### src/rtl/prom_op_sequencer.sv
// prom_op_sequencer
// Turns a host flash request (sector erase, page program, bulk erase) into the
// M25P16 command series on the SPI engine's 32-bit command port: Write Enable,
// the operation, then Read Status polling until Write-In-Progress clears or the
// poll budget is used up. While busy, this block is the only writer of that port.
//
// state     | meaning
// ----------+------------------------------------------------------------
// IDLE      | ready for a request; req_ready high
// WREN_ISS  | wait for engine idle, then strobe Write Enable
// WREN_WAIT | wait for the engine to take and finish Write Enable
// OP_ISS    | wait for engine idle, then strobe SE / PP / BE
// OP_WAIT   | wait for the engine to take and finish the operation
// GAP       | idle spacing before the next Read Status
// POLL_ISS  | wait for engine idle, then strobe Read Status
// POLL_WAIT | wait for Read Status result, decide done / poll again
// DONE      | one-cycle done pulse, status valid
module prom_op_sequencer #(
    parameter int POLL_GAP   = 1000,
    parameter int MAX_POLLS  = 50000,
    parameter int ISSUE_WDOG = 8
) (
    input  logic        i_clk,
    input  logic        i_reset,
    input  logic        i_req_valid,
    input  logic [1:0]  i_req_op,
    input  logic [23:0] i_req_addr,
    output logic        o_req_ready,
    input  logic        i_abort,
    output logic        o_busy,
    output logic        o_done,
    output logic [1:0]  o_status,
    output logic [15:0] o_poll_count,
    output logic [31:0] o_spi_cmd,
    output logic        o_spi_cmd_wen,
    input  logic        i_spi_busy,
    input  logic [31:0] i_spi_result
);

    localparam logic [31:0] CMD_WREN = 32'h0600_0000;
    localparam logic [31:0] CMD_BE   = 32'hC700_0000;
    localparam logic [31:0] CMD_RDSR = 32'h0500_0000;
    localparam logic [7:0]  OPC_SE   = 8'hD8;
    localparam logic [7:0]  OPC_PP   = 8'h02;

    localparam logic [1:0]  OP_SE    = 2'b01;
    localparam logic [1:0]  OP_PP    = 2'b10;

    localparam logic [1:0]  ST_OK      = 2'b00;
    localparam logic [1:0]  ST_TIMEOUT = 2'b01;
    localparam logic [1:0]  ST_ABORTED = 2'b10;
    localparam logic [1:0]  ST_NORESP  = 2'b11;

    localparam int GAP_W  = (POLL_GAP > 1) ? $clog2(POLL_GAP) : 1;
    localparam int WDOG_W = (ISSUE_WDOG > 1) ? $clog2(ISSUE_WDOG) : 1;

    localparam logic [GAP_W-1:0]  GAP_LOAD  = GAP_W'(POLL_GAP - 1);
    localparam logic [WDOG_W-1:0] WDOG_LOAD = WDOG_W'(ISSUE_WDOG - 1);
    localparam logic [15:0]       POLL_MAX  = 16'(MAX_POLLS);

    typedef enum logic [3:0] {
        S_IDLE,
        S_WREN_ISS,
        S_WREN_WAIT,
        S_OP_ISS,
        S_OP_WAIT,
        S_GAP,
        S_POLL_ISS,
        S_POLL_WAIT,
        S_DONE
    } state_t;

    state_t              r_state;
    logic [1:0]          r_op;
    logic [23:0]         r_addr;
    logic                r_abort;
    logic                r_seen_busy;
    logic [GAP_W-1:0]    r_gap;
    logic [WDOG_W-1:0]   r_wdog;

    logic                w_abort;
    logic                w_wait_exit;
    logic                w_wdog_expired;
    logic                w_wip;
    logic [31:0]         w_op_cmd;
    logic                w_unused_result;

    // Abort counts as soon as it is sampled, not only a cycle later via the flag.
    assign w_abort        = r_abort | i_abort;
    assign w_wait_exit    = r_seen_busy & ~i_spi_busy;
    assign w_wdog_expired = ~r_seen_busy & ~i_spi_busy & (r_wdog == '0);
    assign w_wip          = i_spi_result[0];

    // Only the WIP bit of the status register matters here.
    assign w_unused_result = ^i_spi_result[31:1];

    // Command word for the latched operation.
    always_comb begin
        w_op_cmd = CMD_BE;
        case (r_op)
            OP_SE:   w_op_cmd = {OPC_SE, r_addr};
            OP_PP:   w_op_cmd = {OPC_PP, r_addr};
            default: w_op_cmd = CMD_BE;
        endcase
    end

    // Sequencer FSM with registered outputs.
    always_ff @(posedge i_clk) begin
        if (!i_reset) begin
            r_state       <= S_IDLE;
            r_op          <= 2'b00;
            r_addr        <= 24'h0;
            r_abort       <= 1'b0;
            r_seen_busy   <= 1'b0;
            r_gap         <= '0;
            r_wdog        <= '0;
            o_req_ready   <= 1'b1;
            o_busy        <= 1'b0;
            o_done        <= 1'b0;
            o_status      <= ST_OK;
            o_poll_count  <= 16'h0;
            o_spi_cmd     <= 32'h0;
            o_spi_cmd_wen <= 1'b0;
        end else begin
            o_spi_cmd_wen <= 1'b0;
            o_done        <= 1'b0;

            if (r_state != S_IDLE && i_abort) begin
                r_abort <= 1'b1;
            end

            case (r_state)
                S_IDLE: begin
                    if (i_req_valid && i_req_op != 2'b00) begin
                        r_op         <= i_req_op;
                        r_addr       <= i_req_addr;
                        r_abort      <= 1'b0;
                        o_poll_count <= 16'h0;
                        o_status     <= ST_OK;
                        o_busy       <= 1'b1;
                        o_req_ready  <= 1'b0;
                        r_state      <= S_WREN_ISS;
                    end
                end

                S_WREN_ISS: begin
                    if (w_abort) begin
                        o_status <= ST_ABORTED;
                        o_done   <= 1'b1;
                        r_state  <= S_DONE;
                    end else if (!i_spi_busy) begin
                        o_spi_cmd     <= CMD_WREN;
                        o_spi_cmd_wen <= 1'b1;
                        r_seen_busy   <= 1'b0;
                        r_wdog        <= WDOG_LOAD;
                        r_state       <= S_WREN_WAIT;
                    end
                end

                S_WREN_WAIT: begin
                    if (i_spi_busy) begin
                        r_seen_busy <= 1'b1;
                    end else if (w_wait_exit) begin
                        if (w_abort) begin
                            o_status <= ST_ABORTED;
                            o_done   <= 1'b1;
                            r_state  <= S_DONE;
                        end else begin
                            r_state <= S_OP_ISS;
                        end
                    end else if (w_wdog_expired) begin
                        o_status <= ST_NORESP;
                        o_done   <= 1'b1;
                        r_state  <= S_DONE;
                    end else begin
                        r_wdog <= r_wdog - 1'b1;
                    end
                end

                S_OP_ISS: begin
                    if (w_abort) begin
                        o_status <= ST_ABORTED;
                        o_done   <= 1'b1;
                        r_state  <= S_DONE;
                    end else if (!i_spi_busy) begin
                        o_spi_cmd     <= w_op_cmd;
                        o_spi_cmd_wen <= 1'b1;
                        r_seen_busy   <= 1'b0;
                        r_wdog        <= WDOG_LOAD;
                        r_state       <= S_OP_WAIT;
                    end
                end

                S_OP_WAIT: begin
                    if (i_spi_busy) begin
                        r_seen_busy <= 1'b1;
                    end else if (w_wait_exit) begin
                        if (w_abort) begin
                            o_status <= ST_ABORTED;
                            o_done   <= 1'b1;
                            r_state  <= S_DONE;
                        end else begin
                            r_gap   <= GAP_LOAD;
                            r_state <= S_GAP;
                        end
                    end else if (w_wdog_expired) begin
                        o_status <= ST_NORESP;
                        o_done   <= 1'b1;
                        r_state  <= S_DONE;
                    end else begin
                        r_wdog <= r_wdog - 1'b1;
                    end
                end

                S_GAP: begin
                    if (w_abort) begin
                        o_status <= ST_ABORTED;
                        o_done   <= 1'b1;
                        r_state  <= S_DONE;
                    end else if (r_gap == '0) begin
                        r_state <= S_POLL_ISS;
                    end else begin
                        r_gap <= r_gap - 1'b1;
                    end
                end

                S_POLL_ISS: begin
                    if (w_abort) begin
                        o_status <= ST_ABORTED;
                        o_done   <= 1'b1;
                        r_state  <= S_DONE;
                    end else if (!i_spi_busy) begin
                        o_spi_cmd     <= CMD_RDSR;
                        o_spi_cmd_wen <= 1'b1;
                        r_seen_busy   <= 1'b0;
                        r_wdog        <= WDOG_LOAD;
                        if (o_poll_count != POLL_MAX) begin
                            o_poll_count <= o_poll_count + 16'd1;
                        end
                        r_state <= S_POLL_WAIT;
                    end
                end

                S_POLL_WAIT: begin
                    if (i_spi_busy) begin
                        r_seen_busy <= 1'b1;
                    end else if (w_wait_exit) begin
                        if (w_abort) begin
                            o_status <= ST_ABORTED;
                            o_done   <= 1'b1;
                            r_state  <= S_DONE;
                        end else if (!w_wip) begin
                            o_status <= ST_OK;
                            o_done   <= 1'b1;
                            r_state  <= S_DONE;
                        end else if (o_poll_count >= POLL_MAX) begin
                            o_status <= ST_TIMEOUT;
                            o_done   <= 1'b1;
                            r_state  <= S_DONE;
                        end else begin
                            r_gap   <= GAP_LOAD;
                            r_state <= S_GAP;
                        end
                    end else if (w_wdog_expired) begin
                        o_status <= ST_NORESP;
                        o_done   <= 1'b1;
                        r_state  <= S_DONE;
                    end else begin
                        r_wdog <= r_wdog - 1'b1;
                    end
                end

                S_DONE: begin
                    o_busy      <= 1'b0;
                    o_req_ready <= 1'b1;
                    r_state     <= S_IDLE;
                end

                default: begin
                    o_busy      <= 1'b0;
                    o_req_ready <= 1'b1;
                    r_state     <= S_IDLE;
                end
            endcase
        end
    end

endmodule

### config.mk
export PLATFORM = ihp-sg13g2
export DESIGN_NAME = prom_op_sequencer
export DESIGN_NICKNAME = d
export VERILOG_FILES = /design/src/rtl/prom_op_sequencer.sv
export SDC_FILE = /design/constraint.sdc
export NUM_CORES = 1
export LEC_CHECK = 0
export BUFFER_PORTS_ARGS = -buffer_cell sg13g2_buf_2
export CORE_ASPECT_RATIO = 2
export CORE_MARGIN = 30
export CORE_UTILIZATION = 30
export CTS_CLUSTER_DIAMETER = 100
export DETAILED_ROUTE_END_ITERATION = 8
export SLEW_MARGIN = 10
export SYNTH_ARGS = -nofsm -noshare
export SYNTH_HDL_FRONTEND = slang
export SYNTH_SLANG_ARGS = --single-unit
### constraint.sdc
create_clock -name i_clk -period 1.15 [get_ports i_clk]
set_input_delay 0.115 -clock i_clk [delete_from_list [all_inputs] [get_ports i_clk]]
set_output_delay 0.115 -clock i_clk [all_outputs]
set_load 0.05 [all_outputs]
==> Word level (Yosys, flattened, before mapping) <==
Index checks and enable logic that the tools add are counted.
{ "totals": {"out_inout_bits": 54, "ff_bits": 99, "inputBits": 63} }
{ "op_classes": {"reduce_logical": 27, "eq_ne": 41, "n_bitwise": 9, "magnitude_cmp": 1, "addsub": 3, "mux": 85} }
{ "ops": {"columns": ["cell", "n"], "rows": [
  ["$mux W32", 6],
  ["$mux W10", 10],
  ["$pmux W32 S3", 1],
  ["$mux W4", 21],
  ["$mux W16", 4],
  ["$pmux W32 S2", 1],
  ["$ne A2 B2 Y1 const B", 25],
  ["$pmux W16 S2", 1],
  ["$pmux W4 S8", 1],
  ["$pmux W10 S3", 1],
  ["$mux W2", 10],
  ["$mux W1", 18],
  ["$add A16 B1 Y16 const B", 1],
  ["$eq A4 B3 Y1 const B", 4],
  ["$ge A16 B16 Y1 const B", 1],
  ["$ne A16 B16 Y1 const B", 1],
  ["$mux W3", 5],
  ["$ne A3 B3 Y1 const B", 4],
  ["$reduce_and A11 Y1", 1],
  ["$logic_not A10 Y1", 1],
  ["$reduce_and A5 Y1", 2],
  ["$sub A10 B1 Y10 const B", 1],
  ["$reduce_or A3 Y1", 3],
  ["$eq A4 B2 Y1 const B", 2],
  ["27 further kinds", 41]
]} }

==> Depth between registers and ports, before layout <==
Gate-level depths: netlist of run 1.
{ "logic_depth": {"depth_word": 7, "depth_mapped": 9} }

==> Least setup slack after synthesis of run 1 <==
OpenSTA, ideal clock, no wires.
{ "synth_timing": {"path_kind": "register to register", "startpoint": "register o_poll_count[11]", "endpoint": "register r_gap[0]", "slack_ns": -0.231, "n_path_buf": 2, "period_less_slack_ns": 1.381, "arrival_time_ns": 1.255, "path_stages_with_launch": 9, "setup_time_ns": 0.126, "t_required_ns": 1.024, "path_cell_list": "dfrbpq_1 buf_8 or4_1 a21o_1 o21ai_1 and2_1 buf_8 nand3b_1 a21oi_1"} }
{ "synth_via": {"elab_chain_len": 3} }
{ "synth_lines": {"columns": ["element", "line_no", "text"], "rows": [
  ["start: declaration", "33", "output logic [15:0] o_poll_count,"],
  ["start signal: assignment", "238", "o_poll_count <= o_poll_count + 16'd1;"],
  ["$ge A16 B16 Y1", "256", "end else if (o_poll_count >= POLL_MAX) begin"],
  ["$ne A2 B2 Y1 (no source line)", null, null],
  ["$reduce_and A11 Y1 (no source line)", null, null],
  ["end signal: assignment", "223", "r_gap <= r_gap - 1'b1;"],
  ["end: declaration", "78", "logic [GAP_W-1:0] r_gap;"]
]} }
No other way between the ends.
A chain may end at the register's enable or synchronous reset.

==> Worst setup path after layout of run 1 <==
{ "layout_timing": {"startpoint": "register r_state[1]", "endpoint": "register o_spi_cmd[26]"} }
{ "layout_via": {"elab_chain_len": 3, "elab_cells_between_ends": 12} }
{ "layout_lines": {"columns": ["element", "line_no", "text"], "rows": [
  ["start: declaration", "73", "state_t r_state;"],
  ["start signal: assignment", "110", "r_state <= S_IDLE;"],
  ["start signal: assignment", "142", "r_state <= S_WREN_ISS;"],
  ["start signal: assignment", "150", "r_state <= S_DONE;"],
  ["$eq A4 B1 Y1, or another cell as far along", "132", "case (r_state)"],
  ["$ne A2 B2 Y1 (no source line) / $reduce_bool A3 Y1 (equally long branches)", null, null],
  ["$reduce_and A7 Y1 (no source line)", null, null],
  ["end signal: assignment", "186", "o_spi_cmd <= w_op_cmd;"],
  ["end: declaration", "34", "output logic [31:0] o_spi_cmd,"]
]} }
Parallel ways exist; a longest one is shown, timed or not.

==> results of run 1 <==
[worst register-to-register path: cells and delay by family (launching register included)]
family / cells / stage delay [ns]
compound gates: 1 / 0.03
buf+inv: 4 / 0.39
flops: 1 / 0.21
mux: 1 / 0.15
simple gates: 4 / 0.37
[metal layers]
metal / up-vias / global-route usage (%) / share of wire [%]
Metal1: 2841 / - / -
Metal2: 2376 / 15.63 / 58
Metal3: 198 / 6.869 / 34
Metal4: 3 / 0.4444 / 7.4
Metal5: - / 0 / 0.078
[flip-flops by register name, indices dropped and copies added (netlist names)]
| signal | flops |
|---|---|
| o_spi_cmd | 29 |
| r_addr | 24 |
| o_poll_count | 16 |
| r_gap | 10 |
| r_state | 4 |
| r_wdog | 3 |
| o_status | 2 |
| r_op | 2 |
| o_busy | 1 |
| o_done | 1 |
| o_req_ready | 1 |
| o_spi_cmd_wen | 1 |
| r_abort | 1 |
| r_seen_busy | 1 |
[final timing paths]
kind	to	slack, ns	cells after the start
worst min register to register	o_spi_cmd[19]	0.29	2
worst max register to register	o_spi_cmd[26]	-0.12	10
worst max-delay path	o_spi_cmd[26]	-0.12	10
worst min-delay path	r_gap[6]	0.05	2
[cell families after synthesis]
kind of cell              synth area share, %
other                                  0.1533
AOI/OAI and AO/OA                       14.80
xor gates and xnor gates                1.073
and+or+nand+nor                         26.76
buffers and inverters                   6.958
DFF                                     49.68
muxes                                  0.5751
[metrics by stage]
step | TNS (ns) | area, um2 | power (W)
6_report | -3.536 | 14620 | 0.01205
5_1_grt | -9.136 | 14620 | 0.01254
4_1_cts | -1.967 | 13830 | 0.01164
3_5_place_dp | -7.221 | 11970 | 0.007814
3_3_place_gp | -6.480 | 11970 | 0.007791
2_1_floorplan | -2.227 | 10200 | 0.006870
[cell type report]
cell class	instances	share of cell area, %
flip-flops and latches	96	32.39
multi-input cells	446	31.65
repair buffers	323	24.81
clock buffers	32	5.871
tie cells	97	4.816
inverters	12	0.4593
[what timing repair did]
action | CTS | global route
setup endpoints to repair | 92 | 95
endpoints found under the hold margin | 24 | 0
hold buffers | 24 | 0
setup buffers | 25 | 18
pin swaps | 69 | 74
resized for setup | 63 | 128
[power by group through the flow]
stage	Combinational, W	Sequential, W	Clock (W)
6_report	0.00361	0.00512	0.00331
5_1_grt	0.00389	0.00515	0.00351
4_1_cts	0.00314	0.00512	0.00338
3_5_place_dp	0.00266	0.00515	0
3_3_place_gp	0.00265	0.00514	0
2_1_floorplan	0.00166	0.00521	0
[placed cells by master, fill, tap and decap left out, types with 3 or more instances in the layout]
cell	Yosys	final
nor3_1	10	8
mux2_1	3	3
buf_16	0	26
nor4_1	8	3
nor2b_2	1	4
nor4_2	2	7
dfrbpq_2	0	17
a21oi_2	5	45
and2_1	11	9
xnor2_1	7	7
a22oi_1	3	3
buf_1	19	157
nand4_1	6	6
o21ai_1	39	39
buf_4	6	10
inv_1	12	11
nand3_1	44	44
nor2b_1	10	7
buf_2	12	112
dlygate4sd3_1	0	24
a21o_1	5	5
dfrbpq_1	96	79
a21oi_1	92	52
nor2_2	2	11
a221oi_1	3	3
tiehi	1	96
or3_1	10	9
nor2_1	38	29
buf_8	11	26
and2_2	1	3
or4_1	5	5
nand2_1	105	52
nand2b_1	16	15
nand3b_1	6	6
nand2_2	1	54
or2_1	8	6
==> impl_metrics.json, run 1 <==
{
  "hold_path.class": "input port to flop",
  "postRouteAntennaNets": 0,
  "p_per_area_nw_per_um2": 824.1,
  "regArea_um2": 4734,
  "slowest_delay_ns": 0.22,
  "cpMostUsedCell": "nor2_2",
  "n_tap_cell": 0,
  "p_sw_w": 0.003020,
  "grt_pass1_vias": 5247,
  "finalCritPeriodShare_pct": 110.8,
  "pwr-share-seq_pct": 42.5,
  "grt-ovfl-total": 0,
  "rsz0062_at_grt": "true",
  "fmaxAchievable_mhz": 784.8,
  "power.leakage_nw": 1138,
  "yosys.cell_types.count": 37,
  "multi_input_comb_area_um2": 4627,
  "row_count": 66,
  "via_per_inst": 5.386,
  "required_ns": 1.33,
  "wl_per_cell_um": 24.37,
  "relSlewSlack_pct": 89.95,
  "grt_usage_pct": 5.511,
  "drv_fanout": 1,
  "violations": "max-fanout violations, negative setup slack",
  "htreeDepth": 4,
  "critPathArrivalTime_ns": 1.45,
  "switching_share_pct": 25.08,
  "port_buffers": 84,
  "synthTopCellsByCount": "nand2_1 (105), dfrbpq_1 (96), a21oi_1 (92)",
  "ys_ff_latch": 96,
  "hold_violations": 0,
  "cts_sinks": 96,
  "dp.cells": 914,
  "clk_latency_ns": 0.30,
  "netlist_area_um2": 9466,
  "io_pins": 117,
  "fin_ws_ns": -0.1243,
  "chipWidth_um": 185.6,
  "synth_cells": 604,
  "place_ws_ns": -0.1816,
  "ir_worst_vdd_uv": 22980,
  "clock_path_buffers": 2,
  "vias": 5418,
  "setup_violations": 74,
  "clock_skew_ns": 0.006538,
  "crit_chain": "buf_2, nand2_2, mux2_1, buf_1, or4_1, buf_8, buf_16, nor2_2, a21oi_2, nor2_2",
  "diodes": 0,
  "startpoint_type": "flop",
  "first_pass_iters": 4,
  "antenna_found_initial": 0,
  "coreArea_um2": 31250,
  "dieArea_um2": 57760,
  "grt_pass1_wl_mm": 35.51,
  "internal_power_w": 0.009024,
  "critPathTopFamily": "buffers and inverters",
  "synthFlopType": "dfrbpq_1",
  "criticalPathCategory": "flop to flop",
  "synth_seq_area_share_pct": 49.68,
  "start_util_pct": 30.29,
  "place.gp.congestion": 0.4962,
  "wl_metal3_mm": 8.424,
  "comb_power_share_pct": 30.0,
  "wl_metal2_mm": 14.25,
  "status": "complete, but fails checks",
  "finalCriticalPeriod_ns": 1.274,
  "grt_start_max_net_pins": 17,
  "slew_viol_final": 0,
  "drive_gt1_share_pct": 32.11,
  "drc_errors": 0,
  "critPathBufInv": 4,
  "instances_no_fill": 1006,
  "cts_made_buffers": 17,
  "yosysTopAreaCellShare_pct": 49.68,
  "totalWireLength_mm": 24.51,
  "yosysWarnings": 1,
  "synth_largest_area_cell": "dfrbpq_1",
  "areaGrowthSynthToFinish_pct": 54.42,
  "hold_ws_ns": 0.04795,
  "avgSynthCellArea_um2": 15.67,
  "hpwlAfterDp_mm": 18.44,
  "yosysMostFrequentCell": "nand2_1",
  "max_cap_viol_count": 0,
  "synth.area.top_cells": "dfrbpq_1 (50%), a21oi_1 (8.8%), nand2_1 (8.1%)",
  "critPathMaxFanout": 7,
  "root_buffer": "buf_8",
  "tightest_slew_ns": 0.2520,
  "crit_path_start": "r_state[1]",
  "post-route-util_pct": 46.77,
  "clk_pin_slew_ns": 0.03,
  "endpoint_kind": "flop",
  "die_h_um": 311.2,
  "wl_metal4_mm": 1.817,
  "r2r_start": "r_state[1]",
  "cts_tree": "done",
  "power_frac_clock_pct": 27.5,
  "fillCellCount": 1888,
  "finalNetCount": 1056,
  "drtIter0Drc": 361,
  "slowest_stage": "or4_1",
  "hp-start": "i_reset"
}
(Power assumes the default switching activity.)
==> inputs of run 2 (changes only) <==
--- a/config.mk
+++ b/config.mk
@@ -8,9 +8,11 @@
 export BUFFER_PORTS_ARGS = -buffer_cell sg13g2_buf_2
 export CORE_ASPECT_RATIO = 2
 export CORE_MARGIN = 30
-export CORE_UTILIZATION = 30
+export CORE_UTILIZATION = 50
 export CTS_CLUSTER_DIAMETER = 100
 export DETAILED_ROUTE_END_ITERATION = 8
+export PLACE_DENSITY = 0.78
+export SETUP_SLACK_MARGIN = 0.15
 export SLEW_MARGIN = 10
 export SYNTH_ARGS = -nofsm -noshare
 export SYNTH_HDL_FRONTEND = slang
==> run 2 against run 1 <==
Effect of this change:
- critical path type unchanged
- highest routed layer unchanged
- routed wire length grew 21%
- clock power grew 2%
- largest cell class is now multi-input combinational cells
- total power grew 5.0%
- the run still ends with max-fanout violations, negative setup slack unresolved
==> impl_metrics.json, run 2 (same netlist as run 1, synthesis figures left out) <==
{
  "clock_path_buffers": 2,
  "p_per_area_nw_per_um2": 846.8,
  "io_pins": 117,
  "rsz0062_at_grt": "true",
  "largest_reg_flops": 29,
  "n_tap_cell": 0,
  "setup_tns_ns": -14.44,
  "via_per_inst": 6.235,
  "fillCellCount": 676,
  "drc_errors": 0,
  "layout_common_cells": "buf_1 (148), buf_2 (114), tiehi (96)",
  "row_count": 51,
  "finalCritPeriodShare_pct": 124.9,
  "tightest_slew_ns": 0.2558,
  "criticalPathCategory": "flop to flop",
  "power.leakage_nw": 383.0,
  "totalWireLength_mm": 29.67,
  "first_pass_iters": 4,
  "slowest_stage": "nor4_2",
  "violations": "max-fanout violations, negative setup slack",
  "vias": 6285,
  "rrSetupSlack_ns": -0.29,
  "grt_pass1_wl_mm": 38.53,
  "hpwlAfterDp_mm": 17.94,
  "place.gp.congestion": 0.5422,
  "clk_pin_slew_ns": 0.03,
  "slowest_delay_ns": 0.24,
  "max_cap_viol_count": 0,
  "htreeDepth": 4,
  "dieArea_um2": 40040,
  "crit_chain": "or2_1, buf_8, buf_2, nor4_2, buf_8, buf_16, nand3_1, a21oi_2",
  "r2r_start": "r_abort",
  "power_frac_clock_pct": 26.6,
  "finalCriticalPeriod_ns": 1.436,
  "dp.cells": 890,
  "port_buffers": 84,
  "critPathTopFamily": "simple AND/OR/NAND/NOR gates",
  "start_util_pct": 50.64,
  "required_ns": 1.30,
  "p_sw_w": 0.003388,
  "slew_viol_final": 0,
  "die_h_um": 254.6,
  "setup_violations": 95,
  "r2r_end": "o_spi_cmd[11]",
  "critPathMaxFanout": 6,
  "cts_sinks": 96,
  "top_register": "o_spi_cmd",
  "layout_commonest_cell": "buf_1",
  "switching_share_pct": 26.79,
  "clock_skew_ns": 0.008513,
  "cts_tree": "done",
  "coreArea_um2": 18690,
  "postRouteAntennaNets": 0,
  "grt_pass1_vias": 5716,
  "relSlewSlack_pct": 89.80,
  "chipWidth_um": 157.3,
  "holdPathEnd": "o_status[0]",
  "reg_top3": "o_spi_cmd (29), r_addr (24), o_poll_count (16)",
  "reg2regPathDepth": 8,
  "cts_made_buffers": 17,
  "hold_path_depth": 3,
  "comb_power_share_pct": 32.8,
  "drv_fanout": 1,
  "pwr-share-seq_pct": 40.6,
  "hold_path.class": "input port to flop",
  "root_buffer": "buf_8",
  "areaGrowthSynthToFinish_pct": 57.79,
  "antenna_found_initial": 0,
  "critPathArrivalTime_ns": 1.59,
  "startpoint_type": "flop",
  "diodes": 0,
  "instances_no_fill": 1008,
  "grt_usage_pct": 8.597,
  "grt_start_max_net_pins": 17,
  "post-route-util_pct": 79.91,
  "ir_worst_vdd_uv": 23930,
  "drtIter0Drc": 515,
  "wl_per_cell_um": 29.44,
  "hp-start": "i_reset",
  "cpMostUsedCell": "buf_8",
  "grt-ovfl-total": 0,
  "drive_gt1_share_pct": 35.71,
  "finalNetCount": 1058,
  "critPathBufInv": 4,
  "clk_latency_ns": 0.30,
  "fin_ws_ns": -0.2859,
  "fmaxAchievable_mhz": 696.4,
  "endpoint_kind": "flop",
  "hold_violations": 0,
  "status": "complete, but fails checks",
  "place_ws_ns": -0.1724,
  "internal_power_w": 0.009259
}
## run 2: cell types whose count changed in the layout (fill, tap and decap cells not counted), sizes merged
| cell | change |
|---|---|
| dlygate4sd3 | +3 |
| buf | -1 |
## run 2: worst max path at each step
stage,cells after the start,start,slack (ns),to
after CTS,7,o_poll_count[6],-0.11,o_poll_count[14]
after detailed placement,8,r_state[1],-0.17,o_spi_cmd[15]
after floorplan,8,o_poll_count[11],-0.15,r_gap[1]
final,8,r_abort,-0.29,o_spi_cmd[11]
after global routing,8,r_abort,-0.35,o_spi_cmd[11]
after global placement,8,r_state[1],-0.09,o_spi_cmd[23]
## run 2: per-stage QoR
step | hold slack (ns) | instance area, um2 | power, W
after floorplan | 0.2182 | 10680 | 0.007144
after global placement | 0.2808 | 12010 | 0.007760
after detailed placement | 0.2876 | 12020 | 0.007858
after CTS | 0.03017 | 14230 | 0.01185
after global routing | 0.01147 | 14940 | 0.01302
final | 0.02326 | 14940 | 0.01265
## run 2: layer usage
metal,up-vias,routed length (um),global-route usage (%)
Metal1,2854,-,-
Metal2,2966,14960,23.03
Metal3,459,10830,11.70
Metal4,6,3862,0.8613
Metal5,-,17,0
## run 2: area by class of cell
type	instances	area [um2]	share of cell area, %
repair buffers	325	3794	25.40
multi-input cells	446	4777	31.99
inverters	12	67.13	0.4495
clock buffers	32	858.2	5.746
tie cells	97	704.0	4.713
flip-flops and latches	96	4736	31.71
## run 2: what timing repair did
item / 4_1_cts / 5_1_grt
hold endpoints to repair: 28 / 0
hold buffers: 27 / 0
pin swaps: 77 / 61
setup buffers: 30 / 29
gates resized for setup: 100 / 84
setup endpoints to repair: 96 / 99
## run 2: power groups by stage
stage               sequential (W)  clock [W]  combinational, W
CTS                        0.00511    0.00335           0.00339
detailed placement         0.00514          0           0.00272
global placement           0.00513          0           0.00263
finish                     0.00514    0.00336           0.00415
floorplan                  0.00521          0           0.00193
global route               0.00515    0.00352           0.00434
## run 2: worst reg2reg max path, stage by stage (launching register included)
cell and delay (ns):
dfrbpq_1 0.18, or2_1 0.16, buf_8 0.10, buf_2 0.09
nor4_2 0.24, buf_8 0.17, buf_16 0.09, nand3_1 0.10
a21oi_2 0.16
==> inputs of run 3 (changes only) <==
--- a/config.mk
+++ b/config.mk
@@ -8,10 +8,10 @@
 export BUFFER_PORTS_ARGS = -buffer_cell sg13g2_buf_2
 export CORE_ASPECT_RATIO = 2
 export CORE_MARGIN = 30
-export CORE_UTILIZATION = 50
+export CORE_UTILIZATION = 46
 export CTS_CLUSTER_DIAMETER = 100
 export DETAILED_ROUTE_END_ITERATION = 8
-export PLACE_DENSITY = 0.78
+export PLACE_DENSITY = 0.7
 export SETUP_SLACK_MARGIN = 0.15
 export SLEW_MARGIN = 10
 export SYNTH_ARGS = -nofsm -noshare
==> constraint.sdc (replaced) <==
create_clock -name i_clk -period 1.75 [get_ports i_clk]
set_input_delay 0.175 -clock i_clk [delete_from_list [all_inputs] [get_ports i_clk]]
set_output_delay 0.175 -clock i_clk [all_outputs]
set_load 0.05 [all_outputs]
==> run 3 against run 2 <==
Effect of this change:
- the flow finishes with violations (max-fanout violations)
- via count decreased by 25%
- clock skew decreased by 0.0040 ns
- first-iteration DRC count decreased by 31%
- final area decreased by 23%
- setup slack improved by 0.56 ns
==> impl_metrics.json, run 3 (same netlist as run 1, synthesis figures left out) <==
{
  "setup_tns_ns": 0,
  "clock_skew_ns": 0.004536,
  "rrSetupSlack_ns": 0.27,
  "p_sw_w": 0.001603,
  "endpoint_kind": "flop",
  "switching_share_pct": 23.78,
  "place.gp.congestion": 0.5328,
  "grt_start_max_net_pins": 17,
  "hpwlAfterDp_mm": 16.27,
  "relSlewSlack_pct": 87.64,
  "cts_sinks": 96,
  "pwr-share-seq_pct": 50.1,
  "wl_metal2_mm": 10.41,
  "finalNetCount": 871,
  "wl_per_cell_um": 24.65,
  "internal_power_w": 0.005140,
  "hold_violations": 0,
  "slew_viol_final": 0,
  "n_tap_cell": 0,
  "chipWidth_um": 161.4,
  "cts_made_buffers": 17,
  "drive_gt1_share_pct": 15.51,
  "required_ns": 1.92,
  "clk_latency_ns": 0.29,
  "comb_power_share_pct": 20.2,
  "startpoint_type": "flop",
  "tightest_slew_ns": 0.3098,
  "r2r_start": "r_state[2]",
  "dieArea_um2": 42440,
  "hold_path_depth": 3,
  "io_pins": 117,
  "grt_pass1_vias": 4621,
  "ir_worst_vdd_uv": 5075,
  "largest_reg_flops": 29,
  "clock_path_buffers": 2,
  "placed_area_um2": 10720,
  "final_area_um2": 11510,
  "htreeDepth": 4,
  "criticalPathCategory": "flop to flop",
  "post-route-util_pct": 56.98,
  "layout_common_cells": "nand2_1 (105), dfrbpq_1 (96), tiehi (96)",
  "wl_metal4_mm": 1.220,
  "via_per_inst": 5.845,
  "start_util_pct": 46.87,
  "vias": 4711,
  "grt_usage_pct": 6.414,
  "status": "complete, but fails checks",
  "drtIter0Drc": 353,
  "power_frac_clock_pct": 29.7,
  "cts_hold_buffers": 0,
  "rsz0062_at_grt": "false",
  "fmaxAchievable_mhz": 676.3,
  "totalWireLength_mm": 19.87,
  "drv_fanout": 1,
  "hold_path.class": "input port to flop",
  "postRouteAntennaNets": 0,
  "holdPathEnd": "r_addr[21]",
  "r2r_end": "r_state[0]",
  "finalCritPeriodShare_pct": 84.50,
  "violations": "max-fanout violations",
  "grt_pass1_wl_mm": 30.61,
  "reg_top3": "o_spi_cmd (29), r_addr (24), o_poll_count (16)",
  "first_pass_iters": 4,
  "root_buffer": "buf_8",
  "port_buffers": 84,
  "hp-start": "i_req_addr[21]",
  "wl_metal3_mm": 8.235,
  "grt-ovfl-total": 0,
  "critPathMaxFanout": 7,
  "clk_pin_slew_ns": 0.03,
  "critPathArrivalTime_ns": 1.65,
  "p_per_area_nw_per_um2": 586.1,
  "cts_tree": "done",
  "fillCellCount": 1092,
  "layout_commonest_cell": "nand2_1",
  "top_register": "o_spi_cmd",
  "areaGrowthSynthToFinish_pct": 21.56,
  "antenna_found_initial": 0,
  "drc_errors": 0,
  "row_count": 53,
  "max_cap_viol_count": 0,
  "coreArea_um2": 20190,
  "diodes": 0,
  "finalCriticalPeriod_ns": 1.479,
  "reg2regPathDepth": 8,
  "power.leakage_nw": 602.7,
  "die_h_um": 262.9,
  "setup_violations": 0,
  "hold_ws_ns": 0.05099
}
run 3: power by group through the flow:
stage	sequential [W]	clock, W	combinational, W
6_report	0.00338	0.00200	0.00136
5_1_grt	0.00340	0.00211	0.00150
4_1_cts	0.00338	0.00205	0.00133
3_5_place_dp	0.00341	0	0.00132
3_3_place_gp	0.00340	0	0.00129
2_1_floorplan	0.00342	0	0.00109
run 3: worst max path at each step:
stage | startpoint | endpoint | slack (ns) | cells after the start
detailed placement | r_state[0] | o_poll_count[7] | 0.15 | 6
finish | r_state[2] | r_state[0] | 0.27 | 8
global placement | r_state[0] | o_poll_count[5] | 0.23 | 6
global route | r_state[0] | r_gap[9] | 0.12 | 7
CTS | r_state[0] | o_poll_count[7] | 0.15 | 6
floorplan | o_poll_count[11] | r_gap[0] | 0.37 | 8
run 3: through the flow:
step | std cells | total power [W] | setup WS, ns
floorplan | 699 | 0.004505 | 0.3688
global placement | 788 | 0.004696 | 0.2296
detailed placement | 788 | 0.004733 | 0.1544
CTS | 805 | 0.006758 | 0.1513
global route | 806 | 0.007008 | 0.1172
finish | 806 | 0.006744 | 0.2713
run 3: final cells by class:
class	instances	area (um2)	share of cell area [%]
flip-flops and latches	96	4703	40.87
multi-input cells	446	4119	35.79
repair buffers	138	1167	10.14
clock buffers	17	749.3	6.512
tie cells	97	704.0	6.118
inverters	12	65.32	0.5676
run 3: critical path, cell delays in order (launching register included):
cell and delay, ns:
dfrbpq_1 0.26, buf_1 0.17, buf_1 0.11, nor2_1 0.13, a21oi_1 0.06, mux2_1 0.14, a22oi_1 0.16, and4_1 0.24
a21oi_1 0.08
run 3: per-layer routing:
layer   share of wire [%]  global-route usage, %
Metal5                  0                      0
Metal4                6.1                 0.4567
Metal2                 52                  17.13
Metal3                 41                  9.042
run 3: what timing repair did:
| item | in CTS | in global routing |
|---|---|---|
| resized for setup | 0 | 6 |
| setup endpoints to repair | 0 | 36 |
| setup buffers | 0 | 1 |
